$ cat src/rtl/bp_pkg.sv
// Shared definitions for the branch prediction table: counter reset and
// saturation values, plus the PC/history index hash.
package bp_pkg;

  // Widest index the table supports (256 entries).
  localparam int unsigned IDX_MAX_W = 8;

  // Weakly-not-taken: MSB clear, all lower bits set.
  function automatic int unsigned cnt_reset_val(input int unsigned cnt_w);
    return (32'd1 << (cnt_w - 32'd1)) - 32'd1;
  endfunction

  // Strongly-taken ceiling of a cnt_w-bit saturating counter.
  function automatic int unsigned cnt_sat_max(input int unsigned cnt_w);
    return (32'd1 << cnt_w) - 32'd1;
  endfunction

  // gshare hash: word-aligned PC bits XOR zero-extended history, masked
  // down to the table index width.
  function automatic logic [IDX_MAX_W-1:0] idx_hash(
    input logic [IDX_MAX_W-1:0] pc_word,
    input logic [IDX_MAX_W-1:0] ghr,
    input int unsigned          idx_w
  );
    logic [IDX_MAX_W-1:0] mask;
    mask = IDX_MAX_W'((32'd1 << idx_w) - 32'd1);
    return (pc_word ^ ghr) & mask;
  endfunction

endpackage

$ cat src/rtl/bp_sat_counter.sv
// One saturating up/down counter of the prediction table. The MSB is the
// predicted direction.
module bp_sat_counter
  import bp_pkg::*;
#(
  parameter int unsigned CNT_W = 2
) (
  input  logic clk,
  input  logic rstn,
  input  logic i_upd_en,
  input  logic i_upd_taken,
  output logic o_taken
);

  localparam logic [CNT_W-1:0] RST_VAL = CNT_W'(cnt_reset_val(CNT_W));
  localparam logic [CNT_W-1:0] MAX_VAL = CNT_W'(cnt_sat_max(CNT_W));

  logic [CNT_W-1:0] r_cnt;

  // Step toward the resolved outcome, holding at either end instead of wrapping.
  always_ff @(posedge clk or negedge rstn) begin
    if (!rstn) begin
      r_cnt <= RST_VAL;
    end else if (i_upd_en) begin
      if (i_upd_taken) begin
        if (r_cnt != MAX_VAL) r_cnt <= r_cnt + CNT_W'(1);
      end else begin
        if (r_cnt != '0) r_cnt <= r_cnt - CNT_W'(1);
      end
    end
  end

  assign o_taken = r_cnt[CNT_W-1];

endmodule

$ cat src/rtl/branch_predict_table.sv
// Table of saturating counters indexed by PC, optionally XOR-hashed with a
// speculative global history (gshare). One lookup and one update per cycle.
//
// Interface semantics: pred_valid and upd_valid are single-cycle strobes with
// no back-pressure (there is no ready); each asserted cycle is exactly one
// lookup or one update. pred_out_valid is high for exactly one cycle, the
// cycle after a lookup, and qualifies pred_taken and pred_ghr.
module branch_predict_table
  import bp_pkg::*;
#(
  parameter  int unsigned ENTRIES = 64,
  parameter  int unsigned CNT_W   = 2,
  parameter  int unsigned GHR_W   = 4,
  parameter  int unsigned PC_W    = 32,
  localparam int unsigned IDX_W   = $clog2(ENTRIES),
  localparam int unsigned GHR_WE  = (GHR_W > 0) ? GHR_W : 1
) (
  input  logic              clk,
  input  logic              rstn,
  input  logic              pred_valid,
  input  logic [PC_W-1:0]   pred_pc,
  output logic              pred_taken,
  output logic              pred_out_valid,
  output logic [GHR_WE-1:0] pred_ghr,
  input  logic              upd_valid,
  input  logic [PC_W-1:0]   upd_pc,
  input  logic [GHR_WE-1:0] upd_ghr,
  input  logic              upd_taken,
  input  logic              upd_mispredict
);

  // Elaboration-time parameter legality.
  if (ENTRIES < 4 || ENTRIES > 256 || (ENTRIES & (ENTRIES - 1)) != 0) begin : g_bad_entries
    $error("branch_predict_table: ENTRIES must be a power of two in 4..256");
  end
  if (CNT_W < 2 || CNT_W > 4) begin : g_bad_cnt_w
    $error("branch_predict_table: CNT_W must be in 2..4");
  end
  if (GHR_W > IDX_W) begin : g_bad_ghr_w
    $error("branch_predict_table: GHR_W must not exceed log2(ENTRIES)");
  end
  if (PC_W < IDX_W + 2) begin : g_bad_pc_w
    $error("branch_predict_table: PC_W too narrow for the table index");
  end

  logic [IDX_MAX_W-1:0] w_pred_pc_word;
  logic [IDX_MAX_W-1:0] w_upd_pc_word;
  logic [IDX_MAX_W-1:0] w_ghr_ext;
  logic [IDX_MAX_W-1:0] w_upd_ghr_ext;
  logic [IDX_MAX_W-1:0] w_pred_hash;
  logic [IDX_MAX_W-1:0] w_upd_hash;
  logic [IDX_W-1:0]     w_pred_idx;
  logic [IDX_W-1:0]     w_upd_idx;
  logic [ENTRIES-1:0]   w_cnt_taken;
  logic                 w_pred_dir;
  logic [GHR_WE-1:0]    r_ghr;
  logic                 r_pred_taken;
  logic                 r_pred_out_valid;
  logic [GHR_WE-1:0]    r_pred_ghr;
  logic                 w_unused;

  // Index generation: lookups hash with the live GHR, updates with the
  // snapshot that travelled down the pipe with the branch.
  always_comb begin
    w_pred_pc_word               = '0;
    w_upd_pc_word                = '0;
    w_ghr_ext                    = '0;
    w_upd_ghr_ext                = '0;
    w_pred_pc_word[IDX_W-1:0]    = pred_pc[IDX_W+1:2];
    w_upd_pc_word[IDX_W-1:0]     = upd_pc[IDX_W+1:2];
    if (GHR_W > 0) begin
      w_ghr_ext[GHR_WE-1:0]      = r_ghr;
      w_upd_ghr_ext[GHR_WE-1:0]  = upd_ghr;
    end
    w_pred_hash = idx_hash(w_pred_pc_word, w_ghr_ext, IDX_W);
    w_upd_hash  = idx_hash(w_upd_pc_word, w_upd_ghr_ext, IDX_W);
    w_pred_idx  = w_pred_hash[IDX_W-1:0];
    w_upd_idx   = w_upd_hash[IDX_W-1:0];
  end

  // Counter array; each entry sees the update only when it is the target.
  for (genvar g = 0; g < ENTRIES; g++) begin : g_cnt
    bp_sat_counter #(
      .CNT_W(CNT_W)
    ) u_cnt (
      .clk        (clk),
      .rstn       (rstn),
      .i_upd_en   (upd_valid && (w_upd_idx == IDX_W'(g))),
      .i_upd_taken(upd_taken),
      .o_taken    (w_cnt_taken[g])
    );
  end

  // Read mux sees the pre-update counter, giving read-before-write on collision.
  assign w_pred_dir = w_cnt_taken[w_pred_idx];

  if (GHR_W > 0) begin : g_ghr
    // Speculative history shift; mispredict recovery overrides the shift.
    always_ff @(posedge clk or negedge rstn) begin
      if (!rstn) begin
        r_ghr <= '0;
      end else if (upd_valid && upd_mispredict) begin
        r_ghr <= GHR_WE'({upd_ghr, upd_taken});
      end else if (pred_valid) begin
        r_ghr <= GHR_WE'({r_ghr, w_pred_dir});
      end
    end
  end else begin : g_no_ghr
    assign r_ghr = '0;
  end

  // Registered prediction outputs; direction and snapshot hold between lookups.
  always_ff @(posedge clk or negedge rstn) begin
    if (!rstn) begin
      r_pred_taken     <= 1'b0;
      r_pred_out_valid <= 1'b0;
      r_pred_ghr       <= '0;
    end else begin
      r_pred_out_valid <= pred_valid;
      if (pred_valid) begin
        r_pred_taken <= w_pred_dir;
        r_pred_ghr   <= r_ghr;
      end
    end
  end

  assign pred_taken     = r_pred_taken;
  assign pred_out_valid = r_pred_out_valid;
  assign pred_ghr       = r_pred_ghr;

  // PC bits outside the index, hash bits above IDX_W, and history inputs in
  // the bimodal configuration are intentionally ignored.
  assign w_unused = ^{pred_pc, upd_pc, upd_ghr, upd_mispredict, w_pred_hash, w_upd_hash};

endmodule

$ cat config.mk
export PLATFORM = asap7
export DESIGN_NAME = branch_predict_table
export DESIGN_NICKNAME = d
export VERILOG_FILES = /design/src/rtl/bp_pkg.sv /design/src/rtl/bp_sat_counter.sv /design/src/rtl/branch_predict_table.sv
export SDC_FILE = /design/constraint.sdc
export NUM_CORES = 1
export LEC_CHECK = 0
export BUFFER_PORTS_ARGS = -buffer_cell BUFx4_ASAP7_75t_R
export CORE_UTILIZATION = 55
export CORNER = BC
export CTS_BUF_LIST = BUFx8_ASAP7_75t_R BUFx16f_ASAP7_75t_R
export DETAILED_ROUTE_END_ITERATION = 10
export GPL_ROUTABILITY_DRIVEN = 0
export MAX_ROUTING_LAYER = M5
export PLACE_DENSITY = 0.75
export SLEW_MARGIN = 20
export SYNTH_ARGS = -nofsm -noshare
export SYNTH_HDL_FRONTEND = slang
export SYNTH_HIERARCHICAL = 1
export SYNTH_MINIMUM_KEEP_SIZE = 0
export SYNTH_SLANG_ARGS = --single-unit
$ cat constraint.sdc
# times in ps, capacitances in fF
create_clock -name clk -period 492 [get_ports clk]
set_clock_uncertainty 20 [all_clocks]
set_input_delay 49.2 -clock clk [delete_from_list [all_inputs] [get_ports clk]]
set_output_delay 49.2 -clock clk [all_outputs]
set_load 2 [all_outputs]
# After elaboration in Yosys (flattened, before gate mapping)
# Index checks and enable logic that the tools add are counted.
totals:
  reg_bits: 138
  out_inout_bits: 6
  wordCells: 845
  inputBits: 74
op_classes:
  bitwise_logic: 2
  n_mux: 196
  n_eq_ne: 191
  order_cmp: 1
  addsub: 128
  reduce_logical: 259
op_table:
  columns: ["op", "count"]
  rows:
  - ["2-bit 2-to-1 mux", 192]
  - ["2-bit nonzero test", 129]
  - ["6-bit equality test (second input constant)", 32]
  - ["3-bit AND reduction", 64]
  - ["2-bit by 1-bit adder with 2-bit output (second input constant)", 64]
  - ["2-bit by 1-bit != test with 1-bit output (second input constant)", 64]
  - ["2-bit != test (second input constant)", 64]
  - ["2-bit by 1-bit subtractor with 2-bit output (second input constant)", 64]
  - ["6-bit by 5-bit equality test with 1-bit output (second input constant)", 16]
  - ["1-bit logical AND", 65]
  - ["6-bit by 4-bit equality test with 1-bit output (second input constant)", 8]
  - ["6-bit by 3-bit equality test with 1-bit output (second input constant)", 4]
  - ["6-bit by 2-bit equality test with 1-bit output (second input constant)", 2]
  - ["6-bit by 4-bit bitwise XOR with 6-bit output", 2]
  - ["4-bit 2-to-1 mux", 2]
  - ["6-bit by 7-bit less-than comparator with 1-bit output (second input constant)", 1]
  - ["1-bit binary-select mux with 6-bit select", 1]
  - ["6-bit by 1-bit equality test with 1-bit output (second input constant)", 1]
  - ["6-bit logical NOT", 1]
  - ["1-bit 2-to-1 mux", 1]

# Longest topological paths before layout
# Gate-level depths: netlist of the first run.
depth:
  ltp_word: 5
  mapped_depth: 9
  ltp_nobuf: 7

# By module
# The synthesis of the first run kept the hierarchy.
by_module_without_submodules:
  columns: ["mod", "n_inst", "area_per_inst_um2", "seq_area_each_um2", "cells_each"]
  rows:
  - ["bp_sat_counter", 64, 1.691, 0.758, 13]
  - ["branch_predict_table", 1, 28.227, 3.791, 281]

# Least setup slack after synthesis of the first run
# No wires, ideal clock.
synth_timing:
  path_kind: "reg2reg"
  start: "register r_ghr[0]"
  end: "register r_pred_taken, in the netlist pred_taken"
  t_arrival_ps: 217.7
  t_required_ps: 457.2
  setup_ps: 14.8
  n_path_buf: 2
  synth_period_minus_slack_ps: 252.4
  setup_slack_ps: 239.6
  path_stages_with_launch: 9
  path_cell_list: "DFFASRHQNx1 -> XOR2x1 -> BUFx6f -> BUFx2 -> OA211x2 -> OR5x1 -> NAND2x1 -> OR5x1 -> OA211x2"
synth_via:
  elab_chain_len: 3
synth_rtl:
  columns: ["element", "line_no", "text"]
  rows:
  - ["from (decl)", "branch_predict_table.sv:56", "logic [GHR_WE-1:0] r_ghr;"]
  - ["from (signal assigned)", "branch_predict_table.sv:103", "r_ghr <= GHR_WE'({upd_ghr, upd_taken});"]
  - ["from (signal assigned)", "branch_predict_table.sv:105", "r_ghr <= GHR_WE'({r_ghr, w_pred_dir});"]
  - ["6-bit by 4-bit bitwise XOR with 6-bit output", "bp_pkg.sv:27", "return (pc_word ^ ghr) & mask;"]
  - ["1-bit binary-select mux with 6-bit select", "branch_predict_table.sv:95", "assign w_pred_dir = w_cnt_taken[w_pred_idx];"]
  - ["1-bit 2-to-1 mux (not written as such)", "branch_predict_table.sv:95", null]
  - ["to (signal assigned)", "branch_predict_table.sv:121", "r_pred_taken <= w_pred_dir;"]
  - ["to (decl)", "branch_predict_table.sv:57", "logic r_pred_taken;"]
# Every way passes these cells. The select of a mux whose other input is x is not followed.
# A chain may end at the register's enable or synchronous reset.

# Worst setup path after layout of the first run
# Ends and elaborated chain as after synthesis.

==> results.md, run 1 <==
- The cell area that synthesis handed to floorplanning was 136.5 um2.
- For the pin with the worst max-slew slack, the measured transition is 235.0 ps.
- The wire-length estimate of the detail-placed layout is between 1500 and 2000 um.
- The floorplan step set the die width to about 18 um.
- The first TritonRoute pass finished after 4 iterations.
- The worst endpoint data arrival time is 352 ps.
- The final count of hold timing violations is 0.
- The setup slack on the worst flop-to-flop path is 162 ps.
- The number of sinks handled by clock tree synthesis is approximately 140.
- Summed over all cells, the static leakage comes to ~84 nW.
- The required time at the endpoint of the critical path is 515 ps.
- The final critical-path share of the clock period is 0.6702.
- The run finished with clean final reports.
- Gates resized during post-CTS repair numbered 0.
- The via density per instance is 7.513.
- In this run, distinct cell masters in the synthesized netlist total 25.
- The count of final setup violators is 0.
- The Yosys step of the flow raised 96 warnings.
- The number of clock buffers inserted by TritonCTS is 17.
- The worst-path maximum fanout is 22.
- For the finished layout, the period the worst path requires is about 330 ps.
- In this run the mean area of a mapped cell was 0.1226 um2.
- The number of vias after detailed routing is 10,140.
- In this run the critical register-to-register path is launched from r_ghr[0].
- The buffer levels on the longest clock path is 2.
- The initialized floorplan defines 58 standard-cell rows.
- The routed wire length is 2673 um.
- The worst hold path belongs to the class in2async.
- In this run, the number of DRC markers left after iteration 0 of detailed routing was roughly 420.
- The initial utilization of the core area, before any placement, comes to 0.5546.
- In this run the power density over the cells is 15,070 nW/um2.
- The peak ir drop on the vdd network is 0.006529 V.
- The remaining antenna violation count after routing is 0.
- The area growth from synthesis to layout is 11.32%.
- Setup repair after global routing left no endpoint under its margin.
- Timing analysis after detailed placement gives a worst setup slack of about 160 ps.
- In this run the clock root is driven by a BUFx8_ASAP7_75t_R.
- Entering global routing, the biggest net connects between 100 and 150 pins.
- For this run the aggregate overflow at the end of global routing stands at 0.
- The clock latency at the later pin of the worst-skew pair is 62 ps.
- Of the cells placed in the final design, the portion with a size suffix greater than 1 is 0.2674.
- The kind of launch point of the worst setup path is a flip-flop.
- After routing, the total negative slack on setup checks comes to 0 ps.
- The global-route usage over all layers is 0.1321.
- Clock-pin slew was measured on the worst setup and hold paths at 11 ps.
- The sequential element share of the synthesized area is 0.3833.
- The antenna diode instance count is 0.
- The first global-routing pass estimated 4215 um of wire.
- The height of the die is ~18 um.
- The die covers 315.1 um2.
- The area taken by multi-input logic gates is 69.27 um2.
- The placeable core region is 246.1 um2.
- The worst path setup slack after routing is around 160 ps.
- During placement, the flow inserted port buffers numbering 27.
- Pin placement for this block handled 80 I/O pins.
- The endpoint identified for the worst register-to-register timing path is pred_taken.
- The CTS tree is built.
- The count of mapped cells out of synthesis is around 1,100.
- In the final layout, flip-flops and latches occupy about 52 um2.
- The remaining max-slew budget at the tightest pin is 0.2655.
- The number of pins with negative max-slew slack in the final report came to 0.
- For this run, design rule violations remaining after detail routing come to 0.
- The number of global-route vias before repair was 8,913.
- The synthesized design contains between 100 and 150 register bits.
- The setup path with the least slack is of type reg2reg.
- Static timing analysis puts the maximum clock frequency at 3033 MHz.
- The number of nets at the end of the flow is 1,296.
- The max-capacitance violation count is 0.
- The average wire per cell in the routed design is 1.980 um.
- The total number of H-tree levels is 4.
- The worst setup path is captured at a flip-flop.
- For the worst flop-to-flop path, the logic depth is 8.
- The number of filler instances in the final layout is 1,324.
## cells in the mapped netlist
cell type | number | area (um2)
NAND2x1_ASAP7_75t_R | 35 | 3.062
AND5x1_ASAP7_75t_R | 4 | 0.4666
TIEHIx1_ASAP7_75t_R | 65 | 2.843
XOR2x2_ASAP7_75t_R | 7 | 1.123
INVx1_ASAP7_75t_R | 231 | 10.10
OA21x2_ASAP7_75t_R | 69 | 7.042
AOI21x1_ASAP7_75t_R | 1 | 0.1166
AND2x2_ASAP7_75t_R | 17 | 1.487
OA33x2_ASAP7_75t_R | 1 | 0.1458
OAI21x1_ASAP7_75t_R | 4 | 0.4666
BUFx2_ASAP7_75t_R | 21 | 1.531
OR5x1_ASAP7_75t_R | 7 | 0.8165
OR4x1_ASAP7_75t_R | 1 | 0.1021
AO221x2_ASAP7_75t_R | 64 | 10.26
XNOR2x2_ASAP7_75t_R | 8 | 1.283
OA211x2_ASAP7_75t_R | 28 | 3.266
DFFASRHQNx1_ASAP7_75t_R | 138 | 52.31
OR3x1_ASAP7_75t_R | 8 | 0.6998
AO32x1_ASAP7_75t_R | 1 | 0.1166
BUFx6f_ASAP7_75t_R | 2 | 0.2916
AO21x1_ASAP7_75t_R | 203 | 17.76
XOR2x1_ASAP7_75t_R | 1 | 0.1750
AND3x1_ASAP7_75t_R | 132 | 11.55
AND2x4_ASAP7_75t_R | 64 | 9.331
BUFx4f_ASAP7_75t_R | 1 | 0.1166
## repair_timing
item,CTS,global route
setup buffers,0,0
hold buffers,6,1
endpoints found under the hold margin,6,2
## routing by layer
| layer | global-route usage | wire length [um] |
|---|---|---|
| M2 | 0.2388 | 1001 |
| M5 | 0.01737 | 40 |
| M3 | 0.2164 | 1396 |
| M7 | - | 0 |
| M6 | - | 0 |
| M4 | 0.02048 | 234 |
## critical path, stage by stage (launching register included)
cell,delay [ps]
DFFASRHQNx1_ASAP7_75t_R,54
XOR2x1_ASAP7_75t_R,65
BUFx3_ASAP7_75t_R,44
NAND2x1_ASAP7_75t_R,9
OA211x2_ASAP7_75t_R,27
OR5x1_ASAP7_75t_R,35
NAND2x1_ASAP7_75t_R,11
OR5x1_ASAP7_75t_R,19
OA211x2_ASAP7_75t_R,20
## power by group
group / switching, mW / total (mW) / internal [mW]
clock: 0.208 / 0.565 / 0.357
sequential: 0.115 / 0.762 / 0.647
combinational: 0.453 / 0.962 / 0.509
total: 0.777 / 2.29 / 1.51
## cells by family (layout without fill, tap and decap cells)
| family | count (synthesis) | in the layout | synth area share |
|---|---|---|---|
| buffers and inverters | 255 | 303 | 0.08825 |
| xor gates and xnor gates | 16 | 16 | 0.01891 |
| AOI/OAI and AO/OA | 371 | 371 | 0.2871 |
| DFF | 138 | 138 | 0.3833 |
| and+or+nand+nor | 268 | 268 | 0.2016 |
| other | 65 | 138 | 0.02083 |
## flip-flops by register name (all words and copies together), names as in the netlist
register and cells:
g_cnt.u_cnt/r_cnt 128, pred_ghr 4, r_ghr 4, pred_out_valid 1, pred_taken 1
## how the worst max path moves through the flow
| stage | slack, ps | endpoint | depth (start not counted) | from |
|---|---|---|---|---|
| 2_1_floorplan | 240 | pred_taken | 8 | r_ghr[0] |
| 3_3_place_gp | 161 | pred_taken | 9 | pred_pc[2] |
| 3_5_place_dp | 160 | pred_taken | 9 | pred_pc[2] |
| 4_1_cts | 164 | pred_taken | 8 | r_ghr[0] |
| 5_1_grt | 156 | pred_taken | 8 | r_ghr[0] |
| 6_report | 162 | pred_taken | 8 | r_ghr[0] |
## through the flow
stage | cells | utilization | hold WS, ps | power (mW) | cell area [um2]
after floorplan | 1186 | - | 3.408 | 1.608 | 139.7
after global placement | 1312 | 0.5876 | 29.30 | 1.703 | 144.6
after detailed placement | 1312 | 0.5876 | 29.05 | 1.719 | 144.6
after CTS | 1349 | 0.6171 | 1.494 | 2.283 | 151.9
after global routing | 1350 | 0.6174 | 1.203 | 2.356 | 151.9
final | 1350 | 0.6174 | 1.643 | 2.289 | 151.9
## final cells by class
type | count | area share
clock buffer | 21 | 0.03954
clock inverter | 10 | 0.005374
inverter | 231 | 0.06651
multi-input combinational | 655 | 0.4559
sequential | 138 | 0.3443
tap | 116 | 0.02226
tie | 138 | 0.03973
timing repair buffer | 41 | 0.02630
## layout by cell type, fill, tap and decap left out, drive strengths merged
master	n
AND3	132
AO32	1
AND5	4
OR3	8
AND2	81
AOI21	1
BUF	62
NAND2	35
OR5	7
AO21	203
INV	241
DFFASRHQN	138
OA33	1
TIEHI	138
XOR2	8
OA211	28
AO221	64
OR4	1
OA21	69
XNOR2	8
OAI21	4
Note: power is estimated with default switching activity, not from simulation.
==> run 2: changes to the inputs <==
Clock period 492 ps to 320 ps, I/O delays scaled along.
==> run 2 against run 1 <==
  * Largest power group unchanged
  * Power rose by 52%
  * Hold slack better by 0.64 ps
  * Critical endpoint is now r_ghr[0]
  * Non-clock buffer count rose by 15
  * Highest routed layer unchanged
  * Routed wire length down 1.3%
  * Maximum frequency increased by 13%
  * Sequential share of layout area decreased by 0.26 points
  * Critical path type unchanged
==> results.md, run 2 (synthesized netlist as in run 1, its figures left out) <==
- The flow ran to the end, and the final reports show no timing, DRC or antenna violations.
- Setup repair after global routing left no endpoint under its margin.
- The CTS tree is built.
- The die is 17.75 um wide.
- The maximum number of pins on one net before global-route repair is between 80 and 90.
- The total overflow left after global routing is 0.
- The floorplan die area is 315.1 um2.
- Dividing the final minimum period by the clock period gives 0.9119.
- The buffer levels on the longest clock path is 2.
- The number of clock buffers inserted by TritonCTS is 17.
- The area after detailed placement is ~150 um2.
- The core utilization of the finished layout is 0.6220.
- The ratio of total power to cell area is 22,790 nW/um2.
- Detailed routing inserted a total of a little over 10,000 vias.
- The remaining max-slew budget at the tightest pin is 0.5960.
- Data arrives at the worst endpoint at approximately 320 ps.
- The register with the most flip-flops in the layout has 128 of them.
- The number of antenna diodes in the final layout is 0.
- The routed wire length is 2637 um.
- Of the cells placed in the final design, the portion with a size suffix greater than 1 is 0.2752.
- The starting density of the core is 0.5546.
- IR analysis of the VDD net gives a maximum drop of between 0.01 and 0.015 V.
- The placeable core region is 246.1 um2.
- Data on the critical path is required at its endpoint by 347 ps.
- In the global route stage, overall resource usage came out at 0.1308.
- The final worst hold slack is ~2.3 ps.
- The number of global-route vias before repair is 8,879.
- In this run, the number of DRC markers left after iteration 0 of detailed routing was 374.
- The critical path in this run is classified as reg2reg.
- The clock latency at the later pin of the worst-skew pair is 60 ps.
- The design area is 153.1 um2.
- The count of final setup violators is 0.
- The number of top-level pins is 80.
- The number of pins with negative max-slew slack in the final report is 0.
- The first global-routing pass estimated 4180 um of wire.
- The post-cts repair resize count is 0.
- Static timing analysis puts the maximum clock frequency at 3427 MHz.
- After clock tree synthesis, the clock-pin slew on the worst setup and hold paths is 10 ps.
- CTS saw 138 sinks.
- The leakage power figure is 84.97 nW.
- For the pin with the worst max-slew slack, the measured transition is 129.3 ps.
- The count of nets left with antenna violations once routing finished came out at 0.
- In the layout the commonest cells are 233 x INVx1_ASAP7_75t_R, 203 x AO21x1_ASAP7_75t_R, 138 x DFFASRHQNx1_ASAP7_75t_R, 138 x TIEHIx1_ASAP7_75t_R, 132 x AND3x1_ASAP7_75t_R.
- The most frequent standard cell in the layout excluding fill and tap cells is INVx1_ASAP7_75t_R.
- The length of the first detailed-routing pass in iterations is 4.
- The average wire per cell in the routed design is 1.930 um.
- The worst path in the final design needs a cycle of 291.8 ps, including I/O delays and setup.
- The number of setup buffers added after CTS is 0.
- The total DRC errors in the routed layout is 0.
- Of all nets on the critical path, the largest fanout is 56.
- The final count of hold timing violations is 0.
- The max-capacitance violation count is 0.
- The layout overhead on the synthesized area is 12.16%.
- The worst path setup slack after routing is about 28 ps.
- The register with the most flip-flops in the final layout is g_cnt.u_cnt/r_cnt.
- The floorplan step set the die height to 17.75 um.
- The count of buffers added on input and output ports is 27.
- The final layout contains 1,311 nets.
- The H-tree was split into 4 levels.
- The kind of launch point of the worst setup path is a flip-flop.
- The placed wire-length estimate after detailed placement is 1712 um.
- The via density per instance is 7.382.
- Before CTS, the worst setup slack after placement is 46.54 ps.
- The worst setup path is captured at a flip-flop.
- In this run the core area contains 58 standard-cell rows.
- The number of filler instances in the final layout is ~1,300.
- For the final routed database, the setup TNS stands at 0 ps.
- For flop-to-flop paths, the worst setup slack is 28 ps.
- The class of the tightest hold or removal check is in2reg.
- The clock root buffer is BUFx8_ASAP7_75t_R.
==> run 2: cell count changes in the layout (fill, tap and decap cells not counted) <==
cell                previous run  this run
BUFx3_ASAP7_75t_R              5         2
INVx3_ASAP7_75t_R              4         2
BUFx6f_ASAP7_75t_R             2         7
INVx1_ASAP7_75t_R            231       233
BUFx2_ASAP7_75t_R              7        20
INVx5_ASAP7_75t_R              2         5
BUFx8_ASAP7_75t_R              5         1
INVx4_ASAP7_75t_R              3         5
==> run 2: path summary, 6_finish.rpt <==
| check | from | cells after the start | end |
|---|---|---|---|
| max reg2reg | r_ghr[0] | 8 | r_ghr[0] |
| min in group asynchronous | rstn | 5 | g_cnt[7].u_cnt/r_cnt[1] |
| min reg2reg | pred_ghr[0] | 2 | pred_ghr[0] |
| min | upd_valid | 4 | r_ghr[3] |
| max | r_ghr[0] | 8 | r_ghr[0] |
| max in group asynchronous | rstn | 5 | g_cnt[14].u_cnt/r_cnt[0] |
==> run 2: report_power, final <==
group,switching (mW),internal [mW]
sequential,0.176,0.993
combinational,0.697,0.788
clock,0.331,0.502
==> run 2: critical path: stages (launching register included) <==
cell                     delay, ps
DFFASRHQNx1_ASAP7_75t_R         54
XOR2x1_ASAP7_75t_R              26
BUFx6f_ASAP7_75t_R              31
OA211x2_ASAP7_75t_R             37
OR5x1_ASAP7_75t_R               34
NAND2x1_ASAP7_75t_R             12
OR5x1_ASAP7_75t_R               19
AO32x1_ASAP7_75t_R              18
BUFx2_ASAP7_75t_R               14
==> run 2: area by class of cell <==
class / count / area, um2 / share of cell area
multi-input combinational: 655 / 69.27 / 0.4526
sequential: 138 / 52.31 / 0.3418
inverter: 231 / 10.10 / 0.06601
tie: 138 / 6.036 / 0.03944
timing repair buffer: 56 / 5.409 / 0.03534
clock buffer: 17 / 5.307 / 0.03467
tap: 116 / 3.383 / 0.02210
clock inverter: 15 / 1.239 / 0.008097
==> run 2: metrics by stage <==
| stage | power (mW) | instances |
|---|---|---|
| 2_1_floorplan | 2.472 | 1186 |
| 3_3_place_gp | 2.621 | 1314 |
| 3_5_place_dp | 2.643 | 1314 |
| 4_1_cts | 3.488 | 1366 |
| 5_1_grt | 3.594 | 1366 |
| 6_report | 3.488 | 1366 |
==> run 2: repair_timing <==
item | CTS | global route
setup endpoints to repair | 0 | 0
endpoints found under the hold margin | 41 | 0
hold buffers | 20 | 0
==> run 2: per-layer routing <==
metal | global-route usage | wire, um | share of wire | vias up
M7 | - | 0 | 0 | -
M6 | - | 0 | 0 | 0
M5 | 0.02130 | 45 | 0.017 | 0
M4 | 0.01729 | 236 | 0.089 | 46
M3 | 0.2160 | 1385 | 0.53 | 572
M2 | 0.2332 | 969 | 0.37 | 5620
M1 | - | - | - | 3846
==> run 3: changes to the inputs <==
Settings changed: BUFFER_PORTS_ARGS -buffer_cell BUFx4_ASAP7_75t_R to unset, CORE_UTILIZATION 55 to 45, DONT_BUFFER_PORTS set to 1, PLACE_DENSITY 0.75 to 0.61.
==> run 3 against run 2 <==
  * The run now ends with negative hold slack unresolved
  * Largest power group unchanged
  * First-iteration DRC count down 2.1%
  * Power up 0.17%
  * Routed wire length up 5.6%
  * Non-clock buffer count down 20
  * Clock power up 3.0%
  * Hold slack worse by 4.1 ps
  * Sequential power about the same
  * Maximum frequency up 1.8%
  * Critical path type unchanged
==> results.md, run 3 (synthesized netlist as in run 1, its figures left out) <==
- The run finished, with violations left.
- The checks that failed: negative hold slack.
- The final count of hold timing violations is 1.
- TritonCTS built the clock tree.
- Once placement finished, the instance area stood at between 100 and 150 um2.
- The class of the tightest hold or removal check is in2reg.
- The worst endpoint data arrival time is between 300 and 400 ps.
- Setup repair after global routing left no endpoint under its margin.
- The number of placed cells counting well taps is around 1,300.
- The floorplan die area is 376.9 um2.
- The count of port buffers added during placement is 0.
- The clock latency at the later pin of the worst-skew pair is 61 ps.
- On the final layout, the worst hold slack is -1.819 ps.
- Detailed placement ended at an HPWL of 1700 um.
- Across the VDD grid, the largest voltage drop is about 0.008 V.
- The design draws 3.494 mW.
- At the end of the flow the core is filled with cells to 0.5034.
- In the final design database the tool counted 1,291 nets.
- The post-layout instance count excluding filler cells is 1,358.
- The remaining antenna violation count after routing is 0.
- The routed wire length is 2785 um.
- Of the cells placed in the final design, the portion with a size suffix greater than 1 is 0.2642.
- At the pin with the least slew margin, the transition time is 267.9 ps.
- The die span in x is approximately 19 um.
- The register ranked first by flip-flop count is g_cnt.u_cnt/r_cnt.
- The design area is around 150 um2.
- The number of global-route vias before repair was 8,595.
- The category of the most critical setup path is reg2reg.
- For the finished layout, the period the worst path requires is 286.6 ps.
- The highest signal layer in the routed design is M5.
- The average wire per cell in the routed design is roughly 2 um.
- The placement row count is 64.
- The global-route usage over all layers is 0.1165.
- The number of pins with negative max-slew slack in the final report is 0.
- Entering global routing, the biggest net connects 209 pins.
- The worst setup path is captured at a flip-flop.
- For this design, the sink count on the clock tree is around 140.
- The starting density of the core is 0.4542.
- In the final layout, the multi-input gates occupy 69.27 um2.
- Of the available clock period, the critical path in the final layout requires 0.8956.
- The number of top-level pins is 80.
- The number of filler instances in the final layout is 1,589.
- The clock tree synthesis step divided the H-tree into 4 levels.
- Headroom to the max-slew limit came out at 0.1627.
- The required time at the endpoint of the critical path is ~350 ps.
- In the detailed route, the total length drawn on M3 is 1428 um.
- After detailed routing, the number of remaining DRC violations is 0.
- The library cell used most frequently in the layout, excluding fill and tap cells, is INVx1_ASAP7_75t_R.
- After clock tree synthesis, the clock-pin slew on the worst setup and hold paths is 10 ps.
- In this run the clock root is driven by a BUFx8_ASAP7_75t_R.
- The first-pass GRT wire length is 4329 um.
- Of all nets on the critical path, the largest fanout is 38.
- The number of vias after detailed routing is about 10,000.
- The via density per instance is about 7.4.
- In this run the static leakage power is 83.21 nW.
- The placeable core region is between 300 and 400 um2.
- The kind of launch point of the worst setup path is a flip-flop.
- The length of the first detailed-routing pass in iterations is 4.
- From synthesis to final layout, the design area changed by 10.83%.
- The flip-flop count of the largest register, all copies and words added is 128.
- The accumulated negative setup slack is 0 ps.
- The antenna diode instance count is 0.
- The sequential cells in the finished layout cover a total of 52.31 um2.
- In this run, the number of DRC markers left after iteration 0 of detailed routing was 366.
- Power spread over the standard cell area amounts to 23,100 nW/um2.
- In the layout the commonest cells are 232 x INVx1_ASAP7_75t_R, 203 x AO21x1_ASAP7_75t_R, 138 x DFFASRHQNx1_ASAP7_75t_R, 138 x TIEHIx1_ASAP7_75t_R, 132 x AND3x1_ASAP7_75t_R.
- After detailed routing, the M4 layer carries 178 um of wire.
- The number of clock buffers inserted by TritonCTS is 17.
- After detailed routing, the wire length on M2 is between 1000 and 1500 um.
- For this run, the top clock speed supported by timing is 3489 MHz.
- The tool flagged a number of max-cap violations equal to 0.
- The count of final setup violators is 0.
- The height of the die is 19.41 um.
- The buffer levels on the longest clock path is 2.
- Summed over all layers, the global routing overflow is 0.
==> run 3: changes by cell type in the layout (fill, tap and decap cells not counted), sizes merged <==
cell / delta
INV: -3
BUF: -17
==> run 3: power breakdown <==
| group | leakage [nW] | switching [mW] | internal, mW |
|---|---|---|---|
| logic | 61.8 | 0.692 | 0.776 |
| registers | 15.0 | 0.172 | 0.995 |
| clock network | 6.43 | 0.322 | 0.535 |
==> run 3: per-layer routing <==
| layer | track usage | up-vias |
|---|---|---|
| M3 | 0.1875 | 491 |
| M5 | 0.01884 | 0 |
| M7 | - | - |
| M6 | - | 0 |
| M2 | 0.2107 | 5663 |
| M1 | - | 3805 |
| M4 | 0.01711 | 40 |
==> run 3: through the flow <==
step | setup WS, ps | hold WS [ps]
detailed placement | 51.22 | 4.485
finish | 33.42 | -1.819
floorplan | 67.56 | -13.79
global placement | 50.13 | 5.237
CTS | 36.59 | 0.3769
global route | 26.26 | 0.1681
==> run 3: worst max-delay path, cell delays in order (launching register included) <==
cell and delay (ps):
DFFASRHQNx1_ASAP7_75t_R 54, XOR2x1_ASAP7_75t_R 27, BUFx6f_ASAP7_75t_R 26, OA211x2_ASAP7_75t_R 33
OR5x1_ASAP7_75t_R 37, NAND2x1_ASAP7_75t_R 14, OR5x1_ASAP7_75t_R 20, AO32x1_ASAP7_75t_R 18
BUFx2_ASAP7_75t_R 14
==> run 3: area by class of cell <==
type | instances | area share
Tap cell | 128 | 0.02468
Sequential cell | 138 | 0.3459
Inverter | 231 | 0.06680
Timing Repair Buffer | 36 | 0.02034
Tie cell | 138 | 0.03991
Clock buffer | 20 | 0.03856
Clock inverter | 12 | 0.005880
Multi-Input combinational cell | 655 | 0.4580
==> run 3: worst paths after layout <==
path | from | to | slack (ps) | cells past startpoint
max | r_ghr[0] | r_ghr[0] | 33 | 8
min | upd_taken | g_cnt[48].u_cnt/r_cnt[1] | -2 | 3
max reg2reg | r_ghr[0] | r_ghr[0] | 33 | 8
min reg2reg | g_cnt[51].u_cnt/r_cnt[1] | g_cnt[51].u_cnt/r_cnt[0] | 33 | 2
max in group asynchronous | rstn | g_cnt[11].u_cnt/r_cnt[0] | 162 | 4
min in group asynchronous | rstn | g_cnt[32].u_cnt/r_cnt[1] | 8 | 4
==> run 3: timing repair <==
action | 4_1_cts | 5_1_grt
setup buffers | 0 | 0
endpoints found under the setup margin | 0 | 0
hold buffers | 31 | 1
hold endpoints to repair | 173 | 40
